## config.mk

```make
export PLATFORM = ihp-sg13g2
export DESIGN_NAME = avaliador_tentativa
export DESIGN_NICKNAME = d
export VERILOG_FILES = /design/src/rtl/avaliador_tentativa.sv
export SDC_FILE = /design/constraint.sdc
export NUM_CORES = 1
export LEC_CHECK = 0
export CAP_MARGIN = 0
export CORE_ASPECT_RATIO = 1.4
export CORE_MARGIN = 20
export CORE_UTILIZATION = 30
export DETAILED_ROUTE_END_ITERATION = 10
export DONT_BUFFER_PORTS = 1
export GPL_TIMING_DRIVEN = 0
export PLACE_DENSITY = 0.45
export SLEW_MARGIN = 0
export SYNTH_ARGS = -nofsm -noshare
export SYNTH_HDL_FRONTEND = slang
export SYNTH_SLANG_ARGS = --single-unit
```

## constraint.sdc

```tcl
create_clock -name clk -period 1 [get_ports clk]
set_input_delay 0.05 -clock clk [delete_from_list [all_inputs] [get_ports clk]]
set_output_delay 0.05 -clock clk [all_outputs]
set_load 0.02 [all_outputs]
```

## src/rtl/avaliador_tentativa.sv

```systemverilog
// Guess evaluator for the password game: classifies each accepted guess as equal,
// near or wrong, counts misses, latches a win and locks out after MAX_TENT misses.
module avaliador_tentativa #(
    parameter int unsigned WIDTH    = 4,
    parameter int unsigned TOL      = 3,
    parameter int unsigned MAX_TENT = 5
) (
    input  logic             clk,
    input  logic             reset,
    input  logic [WIDTH-1:0] senha,
    input  logic [WIDTH-1:0] tentativa,
    input  logic             enviar,
    input  logic             novo_jogo,
    output logic             pronto,
    output logic             valido,
    output logic             igual,
    output logic             perto,
    output logic             errada,
    output logic             acima,
    output logic [WIDTH-1:0] distancia,
    output logic [7:0]       erros,
    output logic             vitoria,
    output logic             bloqueado
);

    localparam int unsigned DW = WIDTH + 1;

    localparam logic [1:0] OCIOSO    = 2'd0;
    localparam logic [1:0] CALCULA   = 2'd1;
    localparam logic [1:0] RESULTADO = 2'd2;
    localparam logic [1:0] FIM       = 2'd3;

    localparam logic [WIDTH-1:0] TOL_W = WIDTH'(TOL);
    localparam logic [7:0]       MAX_W = 8'(MAX_TENT);

    logic [1:0]       state;
    logic [1:0]       state_next;
    logic [WIDTH-1:0] senha_r;
    logic [WIDTH-1:0] tent_r;
    logic [DW-1:0]    diff;
    logic [WIDTH-1:0] mag;
    logic             positivo;
    logic             acerto;
    logic             proximo;
    logic [7:0]       erros_inc;

    // Signed difference in WIDTH+1 bits so the extreme operands never wrap.
    always_comb begin
        diff      = {1'b0, tent_r} - {1'b0, senha_r};
        mag       = diff[DW-1] ? WIDTH'(-diff) : diff[WIDTH-1:0];
        positivo  = !diff[DW-1] && (diff != '0);
        acerto    = (distancia == '0);
        proximo   = !acerto && (distancia <= TOL_W);
        erros_inc = erros + 8'd1;
    end

    always_ff @(posedge clk or posedge reset) begin
        if (reset) begin
            state <= OCIOSO;
        end else begin
            state <= state_next;
        end
    end

    // RESULTADO spans two cycles: the first loads the verdict, the second (valido high) leaves.
    always_comb begin
        state_next = state;
        case (state)
            OCIOSO:    if (enviar) state_next = CALCULA;
            CALCULA:   state_next = RESULTADO;
            RESULTADO: if (valido) state_next = (vitoria || bloqueado) ? FIM : OCIOSO;
            FIM:       state_next = FIM;
            default:   state_next = OCIOSO;
        endcase
        if (novo_jogo) begin
            state_next = OCIOSO;
        end
    end

    always_ff @(posedge clk or posedge reset) begin
        if (reset) begin
            pronto    <= 1'b1;
            valido    <= 1'b0;
            igual     <= 1'b0;
            perto     <= 1'b0;
            errada    <= 1'b0;
            acima     <= 1'b0;
            distancia <= '0;
            erros     <= '0;
            vitoria   <= 1'b0;
            bloqueado <= 1'b0;
            senha_r   <= '0;
            tent_r    <= '0;
        end else begin
            pronto <= (state_next == OCIOSO);
            valido <= 1'b0;
            if (novo_jogo) begin
                igual     <= 1'b0;
                perto     <= 1'b0;
                errada    <= 1'b0;
                acima     <= 1'b0;
                distancia <= '0;
                erros     <= '0;
                vitoria   <= 1'b0;
                bloqueado <= 1'b0;
            end else begin
                case (state)
                    OCIOSO: begin
                        if (enviar) begin
                            senha_r <= senha;
                            tent_r  <= tentativa;
                        end
                    end
                    CALCULA: begin
                        distancia <= mag;
                        acima     <= positivo;
                    end
                    RESULTADO: begin
                        if (!valido) begin
                            valido <= 1'b1;
                            igual  <= acerto;
                            perto  <= proximo;
                            errada <= !acerto && !proximo;
                            if (acerto) begin
                                vitoria <= 1'b1;
                            end else if (erros != MAX_W) begin
                                erros <= erros_inc;
                                if (erros_inc == MAX_W) begin
                                    bloqueado <= 1'b1;
                                end
                            end
                        end
                    end
                    default: ;
                endcase
            end
        end
    end

endmodule
```

; ---- Yosys cells after proc, flatten, opt, wreduce, memory -nomap -nowiden
; Cells that the tools add are included.
[totals]
ff_bits = 30
latch_bits = 0
mem_bits_rw = 0
rom_bits = 0
inputBits = 12
output_inout_bits = 20
wordCells = 83
n_memories = 0
[classes]
add_sub_neg = 3
multipliers = 0
n_div = 0
magnitude_cmp = 1
eq_ne = 7
shifts = 0
n_mux = 37
bitwise = 1
reduce_logical = 21
[op_table]
columns = operator, count
row1 = 8-bit two-way mux, 5
row2 = 1-bit two-way mux, 24
row3 = 4-bit two-way mux, 3
row4 = 2-bit nonzero test, 5
row5 = "8-bit by 1-bit adder with 8-bit output, second input constant", 1
row6 = "8-bit by 3-bit equality test with 1-bit output, second input constant", 1
row7 = 2-bit two-way mux, 4
row8 = "8-bit by 3-bit inequality test with 1-bit output, second input constant", 1
row9 = 2-bit case mux with 4 select lines, 1
row10 = 3-bit AND reduction, 2
row11 = 5-bit AND reduction, 1
row12 = 5-bit nonzero test, 1
row13 = 4-bit by 4-bit subtractor with 5-bit output, 1
row14 = "2-bit equality test, second input constant", 2
row15 = "4-bit by 2-bit <= comparator with 1-bit output, second input constant", 1
row16 = 2-bit logical NOT, 2
row17 = 4-bit logical NOT, 1
row18 = "2-bit inequality test, second input constant", 2
row19 = 4-bit negation, 1
row20 = 4-bit AND reduction, 1
row21 = 1-bit logical AND, 3
row22 = 1-bit logical NOT, 3
row23 = "2-bit by 1-bit equality test with 1-bit output, second input constant", 1
row24 = 2-bit AND reduction, 1
row25 = 2 further kinds, 2

; ---- Longest topological paths before layout
; Gate-level depths: netlist of the first run.
[depth]
depth_word = 8
mapped_depth = 7
mapped_depth_nobuf = 6

; ---- Worst setup path after synthesis of the first run
; No wires, ideal clock.
[synth_path]
path_type = register to register
startpoint = reg erros[2]
endpoint = reg bloqueado
setup_time_ns = 0.127
arrival_time_ns = 1.024
t_required_ns = 0.873
slack_ns = -0.151
path_stages_with_launch = 7
n_path_buf = 0
synth_period_minus_slack_ns = 1.151
cell_sequence = dfrbpq_1 -> and4_1 -> and3_1 -> and3_1 -> or2_1 -> nand4_1 -> a21oi_1
[synth_between]
elab_chain_len = 4
elab_cells_between_ends = 6
classes_between = add/sub: 1 / eq/ne: 2 / reduce/logical: 3
[synth_lines]
columns = item, line
row1 = from (decl), 21  ; output logic [7:0] erros,
row2 = from (signal assigned), 127  ; erros <= erros_inc;
row3 = 8-bit by 1-bit adder with 8-bit output, 54  ; erros_inc = erros + 8'd1;
row4 = 8-bit by 3-bit equality test with 1-bit output, 128  ; if (erros_inc == MAX_W) begin
row5 = 2-bit nonzero test (no line), n/a
row6 = 5-bit AND reduction (no line) (*), n/a
row7 = to (signal assigned), 91  ; bloqueado <= 1'b0;
row8 = to (signal assigned), 105  ; bloqueado <= 1'b0;
row9 = to (signal assigned), 129  ; bloqueado <= 1'b1;
row10 = to (decl), 23  ; output logic bloqueado
; Every way passes the cells marked *; elsewhere a longest branch is shown, timed or not.
; A chain may end at the register's enable or synchronous reset.

; ---- Final worst setup path of the first run
; Same ends and word-level chain as after synthesis.

==> results of run 1 <==
-- state kept, by name, summed over array words and instances (netlist names) --
register   flops
state          2
pronto         1
vitoria        1
acima          1
distancia      4
igual          1
perto          1
valido         1
tent_r         4
senha_r        4
erros          8
bloqueado      1
errada         1
-- cell type report --
cell class / instances / share of cell area
Multi-Input combinational cell: 134 / 0.3921
Sequential cell: 30 / 0.4158
Clock buffer: 14 / 0.04637
Timing Repair Buffer: 41 / 0.1144
Clock inverter: 2 / 0.003024
Inverter: 13 / 0.02016
Buffer: 3 / 0.008065
-- layout by cell type, fill, tap and decap left out, drive strengths merged, types with 7 or more instances in the layout --
master / n
mux2: 12
nor2b: 7
nand2: 22
dfrbpq: 30
buf: 48
a21oi: 12
dlygate4sd3: 10
o21ai: 23
inv: 15
nor2: 15
-- worst max path at each step --
stage                     startpoint   endpoint  slack (ns)  depth (start not counted)
after floorplan             erros[0]  bloqueado       -0.06                          6
after CTS                   erros[2]  bloqueado       -0.15                          6
after global routing        erros[2]  bloqueado       -0.22                          6
final                       erros[2]  bloqueado       -0.14                          6
after detailed placement    erros[0]  bloqueado       -0.20                          6
after global placement      erros[0]  bloqueado       -0.19                          6
-- layer usage --
metal	track usage	share of wire	up-vias
Metal5	0	0	-
Metal4	0	0.016	0
Metal3	0.06446	0.39	24
Metal2	0.1344	0.60	665
Metal1	-	-	760
-- through the flow --
stage / setup slack, ns / util
final: -0.1416 / 0.3823
after global routing: -0.2170 / 0.3823
after CTS: -0.1455 / 0.3661
after detailed placement: -0.1985 / 0.3181
after global placement: -0.1944 / 0.3135
after floorplan: -0.05833 / -
-- what timing repair did --
| item | in CTS | in global routing |
|---|---|---|
| gates resized for setup | 11 | 14 |
| pin swaps | 9 | 11 |
| hold endpoints to repair | 9 | 1 |
| hold buffers | 9 | 1 |
| endpoints found under the setup margin | 11 | 13 |
| setup buffers | 14 | 12 |
-- worst max-delay path, cell delays in order (launching register included) --
cell	delay, ns
dfrbpq_2	0.25
and4_1	0.20
and3_2	0.17
and3_1	0.13
or2_1	0.07
nand4_1	0.11
a21oi_1	0.08
-- logic make-up (layout without fill, tap and decap cells) --
family	count (synthesis)	in the layout	synth area share
flops	30	30	0.5047
mux	12	12	0.07539
compound gates	38	38	0.1246
simple gates	83	83	0.2579
xor+xnor	1	1	0.004984
buf+inv	16	73	0.03240
-- power by group --
group	total, mW	switching (mW)	internal (mW)
clock	0.714	0.323	0.391
combinational	0.864	0.439	0.424
sequential	2.20	0.252	1.95
total	3.78	1.01	2.77
==> impl_metrics.yaml, run 1 <==
drt:
  metal2Wirelength_um: 3795
  wl_per_cell_um: 26.79
  route.metal3.wl_um: 2449
  viasPerCell: 6.114
  vias: 1449
  finalWirelength_um: 6349
  wl_metal4_um: 104
  first_pass_iters: 4
  ant_nets: 0
  drc: 0
  drtIter0Drc: 41
final_layout:
  area_growth_syn_to_layout_pct: 23.61
  antennaDiodeCount: 0
  fin_area_um2: 3600
  seq_area_um2: 1497
  drive_above_1_share: 0.2110
  multiInputGateArea_um2: 1412
  instances_no_fill: 237
  fill_cells: 610
  nNetsFinal: 244
sta:
  hold_viol_final: 0
  worst_pin_slew_ns: 0.3058
  setup_viol: 11
  fin_setup_tns_ns: -0.7163
  slew_violations: 0
  whs_ns: 0.01841
  fin_skew_ns: 0.005419
  finalCriticalPeriod_ns: 1.142
  fmax_mhz: 876.0
  drv_fanout: 0
  setup_slack_ns: -0.1416
  fin_crit_sh: 1.142
  grt_setup_unrepaired: "true"
  slew-limit-headroom: 0.8780
setup_path:
  criticalPathCategory: "reg2reg"
  start_kind: "register"
  arrival_ns: 1.24
  worst-r2r-setup-slack_ns: -0.14
  worst-path-max-fanout: 7
  timing.rr.end: "bloqueado"
  required_ns: 1.10
  reg2reg_from: "erros[2]"
  rr_worst_depth: 6
  crit_path_end_kind: "register"
power:
  leakage_nw: 380.1
  power_density_nw_per_um2: 1051
  peakVddDrop_v: 0.01242
  totalPowerFinal_mw: 3.782
yosys:
  syn-num-nets: 192
  yosysMostFrequentCell: "dfrbpq_1"
  postSynthCellCount: 180
  synth_top_area_share: 0.5047
  ys_seq_elements: 30
  synth_cell_types: 29
  syn_area_um2: 2912
  synth_common_cells: "30 x dfrbpq_1, 23 x o21ai_1, 22 x nand2_1"
  syn_area_per_cell_um2: 16.18
  seq_area_frac_synth: 0.5047
  yosys_warnings: 1
  synth_top_cell_by_area: "dfrbpq_1"
  synth-main-ff-cell: "dfrbpq_1"
  synth_area_leaders: "dfrbpq_1 50%, o21ai_1 7.2%, mux2_1 6.9%"
place:
  dp.cells: 186
  gp_congestion: 0.5150
  io_buffers: 0
  placed_cell_area_um2: 2996
  place_hpwl_um: 4549
floorplan:
  pin_count: 32
  die_height_um: 156.6
  nWellTaps: 0
  core_um2: 9417
  rows: 30
  initial_core_util: 0.3092
  die_area_um2: 19300
  fp.dieW_um: 123.3
clocking:
  cts_buffers: 9
  root_buffer: "buf_4"
  insertion_delay_ns: 0.23
  clockBufferDepth: 2
  cts.sinks: 30
  cts_tree: "built"
  htree_levels: 3
  clk_pin_slew_ns: 0.04
global_route:
  grt_pass1_wl_um: 9446
  grt_max_degree: 9
  grt_usage: 0.04716
  grt-ovfl-total: 0
  grt_antenna_before_repair: 0
  grt_pass1_vias: 1371
worst_hold_path:
  hp-class: "in2reg"
  timing.hold.worst_endpoint: "state[0]"
  worstHoldStart: "enviar"
  hold_depth: 3
job:
  drv_cap: 0
run_status:
  violations: "negative setup slack"
  status: "complete, but fails checks"
No activity file was read; power rests on OpenSTA's default activity.
==> inputs of run 2 (changes only) <==
--- a/config.mk
+++ b/config.mk
@@ -12,8 +12,10 @@
 export DETAILED_ROUTE_END_ITERATION = 10
 export DONT_BUFFER_PORTS = 1
 export GPL_TIMING_DRIVEN = 0
+export MAX_ROUTING_LAYER = Metal4
 export PLACE_DENSITY = 0.45
 export SLEW_MARGIN = 0
 export SYNTH_ARGS = -nofsm -noshare
 export SYNTH_HDL_FRONTEND = slang
 export SYNTH_SLANG_ARGS = --single-unit
+export TNS_END_PERCENT = 20
==> impl_metrics.yaml, run 2 (synthesis results as in run 1) <==
floorplan:
  fp.dieW_um: 123.3
  core_um2: 9417
  initial_core_util: 0.3092
  die_height_um: 156.6
  rows: 30
  die_area_um2: 19300
  nWellTaps: 0
  pin_count: 32
final_layout:
  final_common_cell: "o21ai_1"
  nNetsFinal: 228
  fin_area_um2: 3427
  mostFrequentLayoutCells: "23 x o21ai_1, 21 x buf_1, 19 x nand2_1, 17 x dfrbpq_1, 15 x nor2_1"
  largest_register_ffs: 8
  regMostFlops: "erros"
  area_growth_syn_to_layout_pct: 17.69
  instances_no_fill: 221
  antennaDiodeCount: 0
  fill_cells: 617
  drive_above_1_share: 0.1810
global_route:
  grt-ovfl-total: 0
  grt_pass1_wl_um: 9302
  grt_antenna_before_repair: 0
  grt_max_degree: 9
  grt_usage: 0.06429
  grt_pass1_vias: 1405
power:
  comb_power_share: 0.200
  leakage_nw: 387.7
  power_density_nw_per_um2: 1071
  peakVddDrop_v: 0.003851
  internal-power_mw: 2.680
  p_switching_uw: 991.7
  power_frac_seq: 0.601
  p_clk_frac: 0.199
  swShare: 0.2701
sta:
  hold_viol_final: 0
  fin_crit_sh: 1.168
  slew_violations: 0
  drv_fanout: 0
  setup_viol: 11
  setup_slack_ns: -0.1676
  grt_setup_unrepaired: "true"
  finalCriticalPeriod_ns: 1.168
  fmax_mhz: 856.5
  slew-limit-headroom: 0.8790
  fin_skew_ns: 0.01207
  worst_pin_slew_ns: 0.3034
setup_path:
  required_ns: 1.10
  crit_chain: "and4_1, and3_2, and3_1, or2_1, nand4_1, a21oi_1"
  criticalPathCategory: "reg2reg"
  worst-path-max-fanout: 6
  critPathSlowestCell: "dfrbpq_2"
  slowest_delay_ns: 0.25
  crit_path_end_kind: "register"
  start_kind: "register"
  path_buf_inv: 0
  critPathTopFamily: "simple AND/OR/NAND/NOR gates"
  arrival_ns: 1.27
drt:
  drtIter0Drc: 78
  metal2Wirelength_um: 3475
  ant_nets: 0
  viasPerCell: 6.240
  drc: 0
  vias: 1379
  highest-signal-layer: "Metal4"
  wl_metal4_um: 105
  wl_per_cell_um: 27.70
  first_pass_iters: 4
  route.metal3.wl_um: 2540
  finalWirelength_um: 6122
worst_hold_path:
  hp-class: "in2reg"
place:
  place_hpwl_um: 4501
  io_buffers: 0
  placed_cell_area_um2: 2965
  gp_congestion: 0.6227
  dp.cells: 186
clocking:
  cts.sinks: 30
  htree_levels: 3
  cts_buffers: 9
  insertion_delay_ns: 0.23
  clockBufferDepth: 2
  clk_pin_slew_ns: 0.04
  cts_tree: "built"
  root_buffer: "buf_4"
run_status:
  status: "complete, but fails checks"
  violations: "negative setup slack"
job:
  drv_cap: 0
[run 2: changes by cell type in the layout (fill, tap and decap cells not counted), moves of 2 or more]
cell	previous run	this run
dfrbpq_2	15	13
nor2_2	3	0
buf_1	33	21
dfrbpq_1	15	17
nor2_1	12	15
[run 2: power by group through the flow]
stage	clock network, mW	registers (mW)	logic (mW)
2_1_floorplan	0	2.15	0.519
5_1_grt	0.798	2.24	0.806
6_report	0.729	2.21	0.735
3_3_place_gp	0	2.21	0.619
4_1_cts	0.743	2.22	0.702
3_5_place_dp	0	2.22	0.634
[run 2: path summary, 6_finish.rpt]
kind	slack (ns)	end	start	cells after the start
setup / recovery	-0.17	bloqueado	erros[1]	6
hold reg to reg	0.34	senha_r[2]	senha_r[2]	1
hold / removal	0.01	valido	novo_jogo	2
setup reg to reg	-0.17	bloqueado	erros[1]	6
max in group asynchronous	0.50	errada	reset	3
min in group asynchronous	0.18	state[1]	reset	2
[run 2: per-stage QoR]
| step | total power [mW] | hold slack [ns] | setup slack [ns] | setup TNS (ns) | utilization |
|---|---|---|---|---|---|
| floorplan | 2.665 | 0.1813 | -0.06047 | -0.2644 | - |
| global placement | 2.832 | 0.1834 | -0.2332 | -2.085 | 0.3102 |
| detailed placement | 2.857 | 0.1825 | -0.2495 | -2.188 | 0.3148 |
| CTS | 3.663 | 0.007155 | -0.1464 | -1.085 | 0.3580 |
| global route | 3.848 | 0.01372 | -0.2101 | -1.837 | 0.3640 |
| finish | 3.672 | 0.01431 | -0.1676 | -1.165 | 0.3640 |
[run 2: final cells by class]
class | count | area (um2) | share of cell area
sequential | 30 | 1493 | 0.4357
multi-input combinational | 134 | 1393 | 0.4066
timing repair buffer | 25 | 264.9 | 0.07729
clock buffer | 14 | 166.9 | 0.04870
inverter | 13 | 72.58 | 0.02118
buffer | 3 | 25.40 | 0.007411
clock inverter | 2 | 10.89 | 0.003176
[run 2: repair_timing]
action / in CTS / in global routing
setup endpoints to repair: 11 / 14
endpoints found under the hold margin: 8 / 1
setup buffers: 6 / 4
hold buffers: 8 / 1
resized for setup: 14 / 5
pin swaps: 4 / 3
[run 2: per-layer routing]
metal	vias to the layer above	global-route usage
Metal1	727	-
Metal3	30	0.06483
Metal2	622	0.1278
Metal5	-	-
Metal4	0	0
[run 2: worst register-to-register path: cells and delay by family (launching register included)]
kind	cells	stage delay, ns
flip-flops	1	0.25
AO/OA/AOI/OAI	1	0.09
AND/OR/NAND/NOR	5	0.71
==> inputs of run 3 (changes only) <==
--- a/config.mk
+++ b/config.mk
@@ -5,6 +5,7 @@
 export SDC_FILE = /design/constraint.sdc
 export NUM_CORES = 1
 export LEC_CHECK = 0
+export ABC_AREA = 1
 export CAP_MARGIN = 0
 export CORE_ASPECT_RATIO = 1.4
 export CORE_MARGIN = 20
==> impl_metrics.yaml, run 3 <==
final_layout:
  final_util: 0.3879
  antennaDiodeCount: 0
  largest_register_ffs: 8
  instances_no_fill: 234
  mostFrequentLayoutCells: "28 x nand2_1, 28 x buf_1, 20 x inv_1, 19 x dfrbpq_1, 12 x o21ai_1"
  drive_above_1_share: 0.2735
  area_growth_syn_to_layout_pct: 21.93
  nNetsFinal: 241
  regMostFlops: "erros"
clocking:
  clk_pin_slew_ns: 0.04
  root_buffer: "buf_4"
  clockBufferDepth: 2
  cts.sinks: 30
  cts_buffers: 9
  cts_tree: "built"
  htree_levels: 3
  insertion_delay_ns: 0.22
floorplan:
  rows: 29
  die_area_um2: 19150
  die_height_um: 155.9
  pin_count: 32
  fp.dieW_um: 122.8
  initial_core_util: 0.3182
  core_um2: 9050
  nWellTaps: 0
sta:
  fin_setup_tns_ns: -0.1497
  worst_pin_slew_ns: 0.2516
  fin_crit_sh: 1.053
  finalCriticalPeriod_ns: 1.053
  slew-limit-headroom: 0.8997
  whs_ns: 0.1070
  grt_setup_unrepaired: "true"
  hold_viol_final: 0
  fin_skew_ns: 0.007217
  setup_viol: 6
  slew_violations: 0
  fmax_mhz: 949.4
  drv_fanout: 0
  setup_slack_ns: -0.05333
yosys:
  ys_seq_elements: 30
  syn_area_per_cell_um2: 16.00
  syn-num-nets: 192
  synth_cell_types: 28
  synth_common_cells: "31 x nand2_1, 30 x dfrbpq_1, 20 x inv_1"
  synth-main-ff-cell: "dfrbpq_1"
  postSynthCellCount: 180
  synth_top_area_share: 0.5104
  yosys_warnings: 1
  seq_area_frac_synth: 0.5104
  synth_area_leaders: "dfrbpq_1 51%, nand2_1 7.8%, inv_1 3.8%"
  syn_area_um2: 2879
  yosysMostFrequentCell: "nand2_1"
  synth_top_cell_by_area: "dfrbpq_1"
place:
  dp.cells: 188
  place_hpwl_um: 4186
  dp_slack_ns: -0.2773
  gp_congestion: 0.6261
  io_buffers: 0
setup_path:
  worst-r2r-setup-slack_ns: -0.05
  slowest_delay_ns: 0.23
  critPathSlowestCell: "dfrbpq_2"
  path_buf_inv: 3
  worst-path-max-fanout: 4
  crit_path_end_kind: "register"
  start_kind: "register"
  arrival_ns: 1.16
  critPathTopFamily: "simple AND/OR/NAND/NOR gates"
  crit_chain: "inv_2, nor3_2, buf_1, buf_1, nand2_1, a21oi_2, nor3_2, nand2_2, a21oi_2"
  required_ns: 1.10
  criticalPathCategory: "reg2reg"
power:
  leakage_nw: 357.0
  p_clk_frac: 0.181
  internal-power_mw: 2.824
  swShare: 0.2711
  p_switching_mw: 1.050
  peakVddDrop_v: 0.006473
  power_frac_seq: 0.557
  comb_power_share: 0.262
  power_density_nw_per_um2: 1104
drt:
  ant_nets: 0
  finalWirelength_um: 5640
  drtIter0Drc: 39
  viasPerCell: 5.615
  vias: 1314
  first_pass_iters: 4
  wl_per_cell_um: 24.10
  drc: 0
run_status:
  violations: "negative setup slack"
  status: "complete, but fails checks"
job:
  drv_cap: 0
global_route:
  grt_pass1_vias: 1348
  grt_antenna_before_repair: 0
  grt_usage: 0.06050
  grt_pass1_wl_um: 8762
  grt_max_degree: 9
  grt-ovfl-total: 0
worst_hold_path:
  hp-class: "in2async"
## run 3: power groups by stage
stage	clock network, mW	logic, mW	registers [mW]
2_1_floorplan	0	0.684	2.11
3_3_place_gp	0	0.791	2.16
3_5_place_dp	0	0.814	2.16
4_1_cts	0.721	0.938	2.16
5_1_grt	0.780	1.13	2.18
6_report	0.702	1.01	2.16
## run 3: worst paths after layout
path	from	endpoint	cells past startpoint
min in group clk	enviar	senha_r[3]	3
hold reg to reg	tent_r[0]	tent_r[0]	2
hold / removal	reset	perto	2
setup / recovery	erros[2]	bloqueado	9
max in group asynchronous	reset	igual	4
setup reg to reg	erros[2]	bloqueado	9
## run 3: area by class of cell
class,instances,area (um2)
Clock buffer,14,166.9
Sequential cell,30,1490
Timing Repair Buffer,38,390.1
Buffer,2,32.66
Multi-Input combinational cell,122,1261
Inverter,26,159.7
Fill cell,611,5539
Clock inverter,2,10.89
## run 3: routing by layer
layer | track usage | share of wire | vias to the layer above | routed length, um
Metal1 | - | - | 713 | -
Metal5 | - | 0 | - | 0
Metal3 | 0.06189 | 0.41 | 14 | 2285
Metal4 | 0.0005025 | 0.0098 | 0 | 55
Metal2 | 0.1186 | 0.59 | 587 | 3300
## run 3: repair_timing
action                                  CTS  global route
setup buffers                            13             7
endpoints found under the hold margin    10             1
pin swaps                                 6             9
resized for setup                        13            14
endpoints found under the setup margin   15            22
hold buffers                              9             1
## run 3: kinds of logic (layout without fill, tap and decap cells)
kind of cell | count (synthesis) | in the layout | synth area share
buf+inv | 28 | 82 | 0.06553
compound gates | 24 | 24 | 0.08379
flops | 30 | 30 | 0.5104
simple gates | 85 | 85 | 0.2653
xor+xnor | 6 | 6 | 0.03025
mux | 7 | 7 | 0.04474
## run 3: metrics by stage
| step | total power [mW] | instance area [um2] |
|---|---|---|
| floorplan | 2.790 | 2881 |
| global placement | 2.949 | 2881 |
| detailed placement | 2.976 | 2939 |
| CTS | 3.817 | 3386 |
| global route | 4.090 | 3511 |
| finish | 3.875 | 3511 |
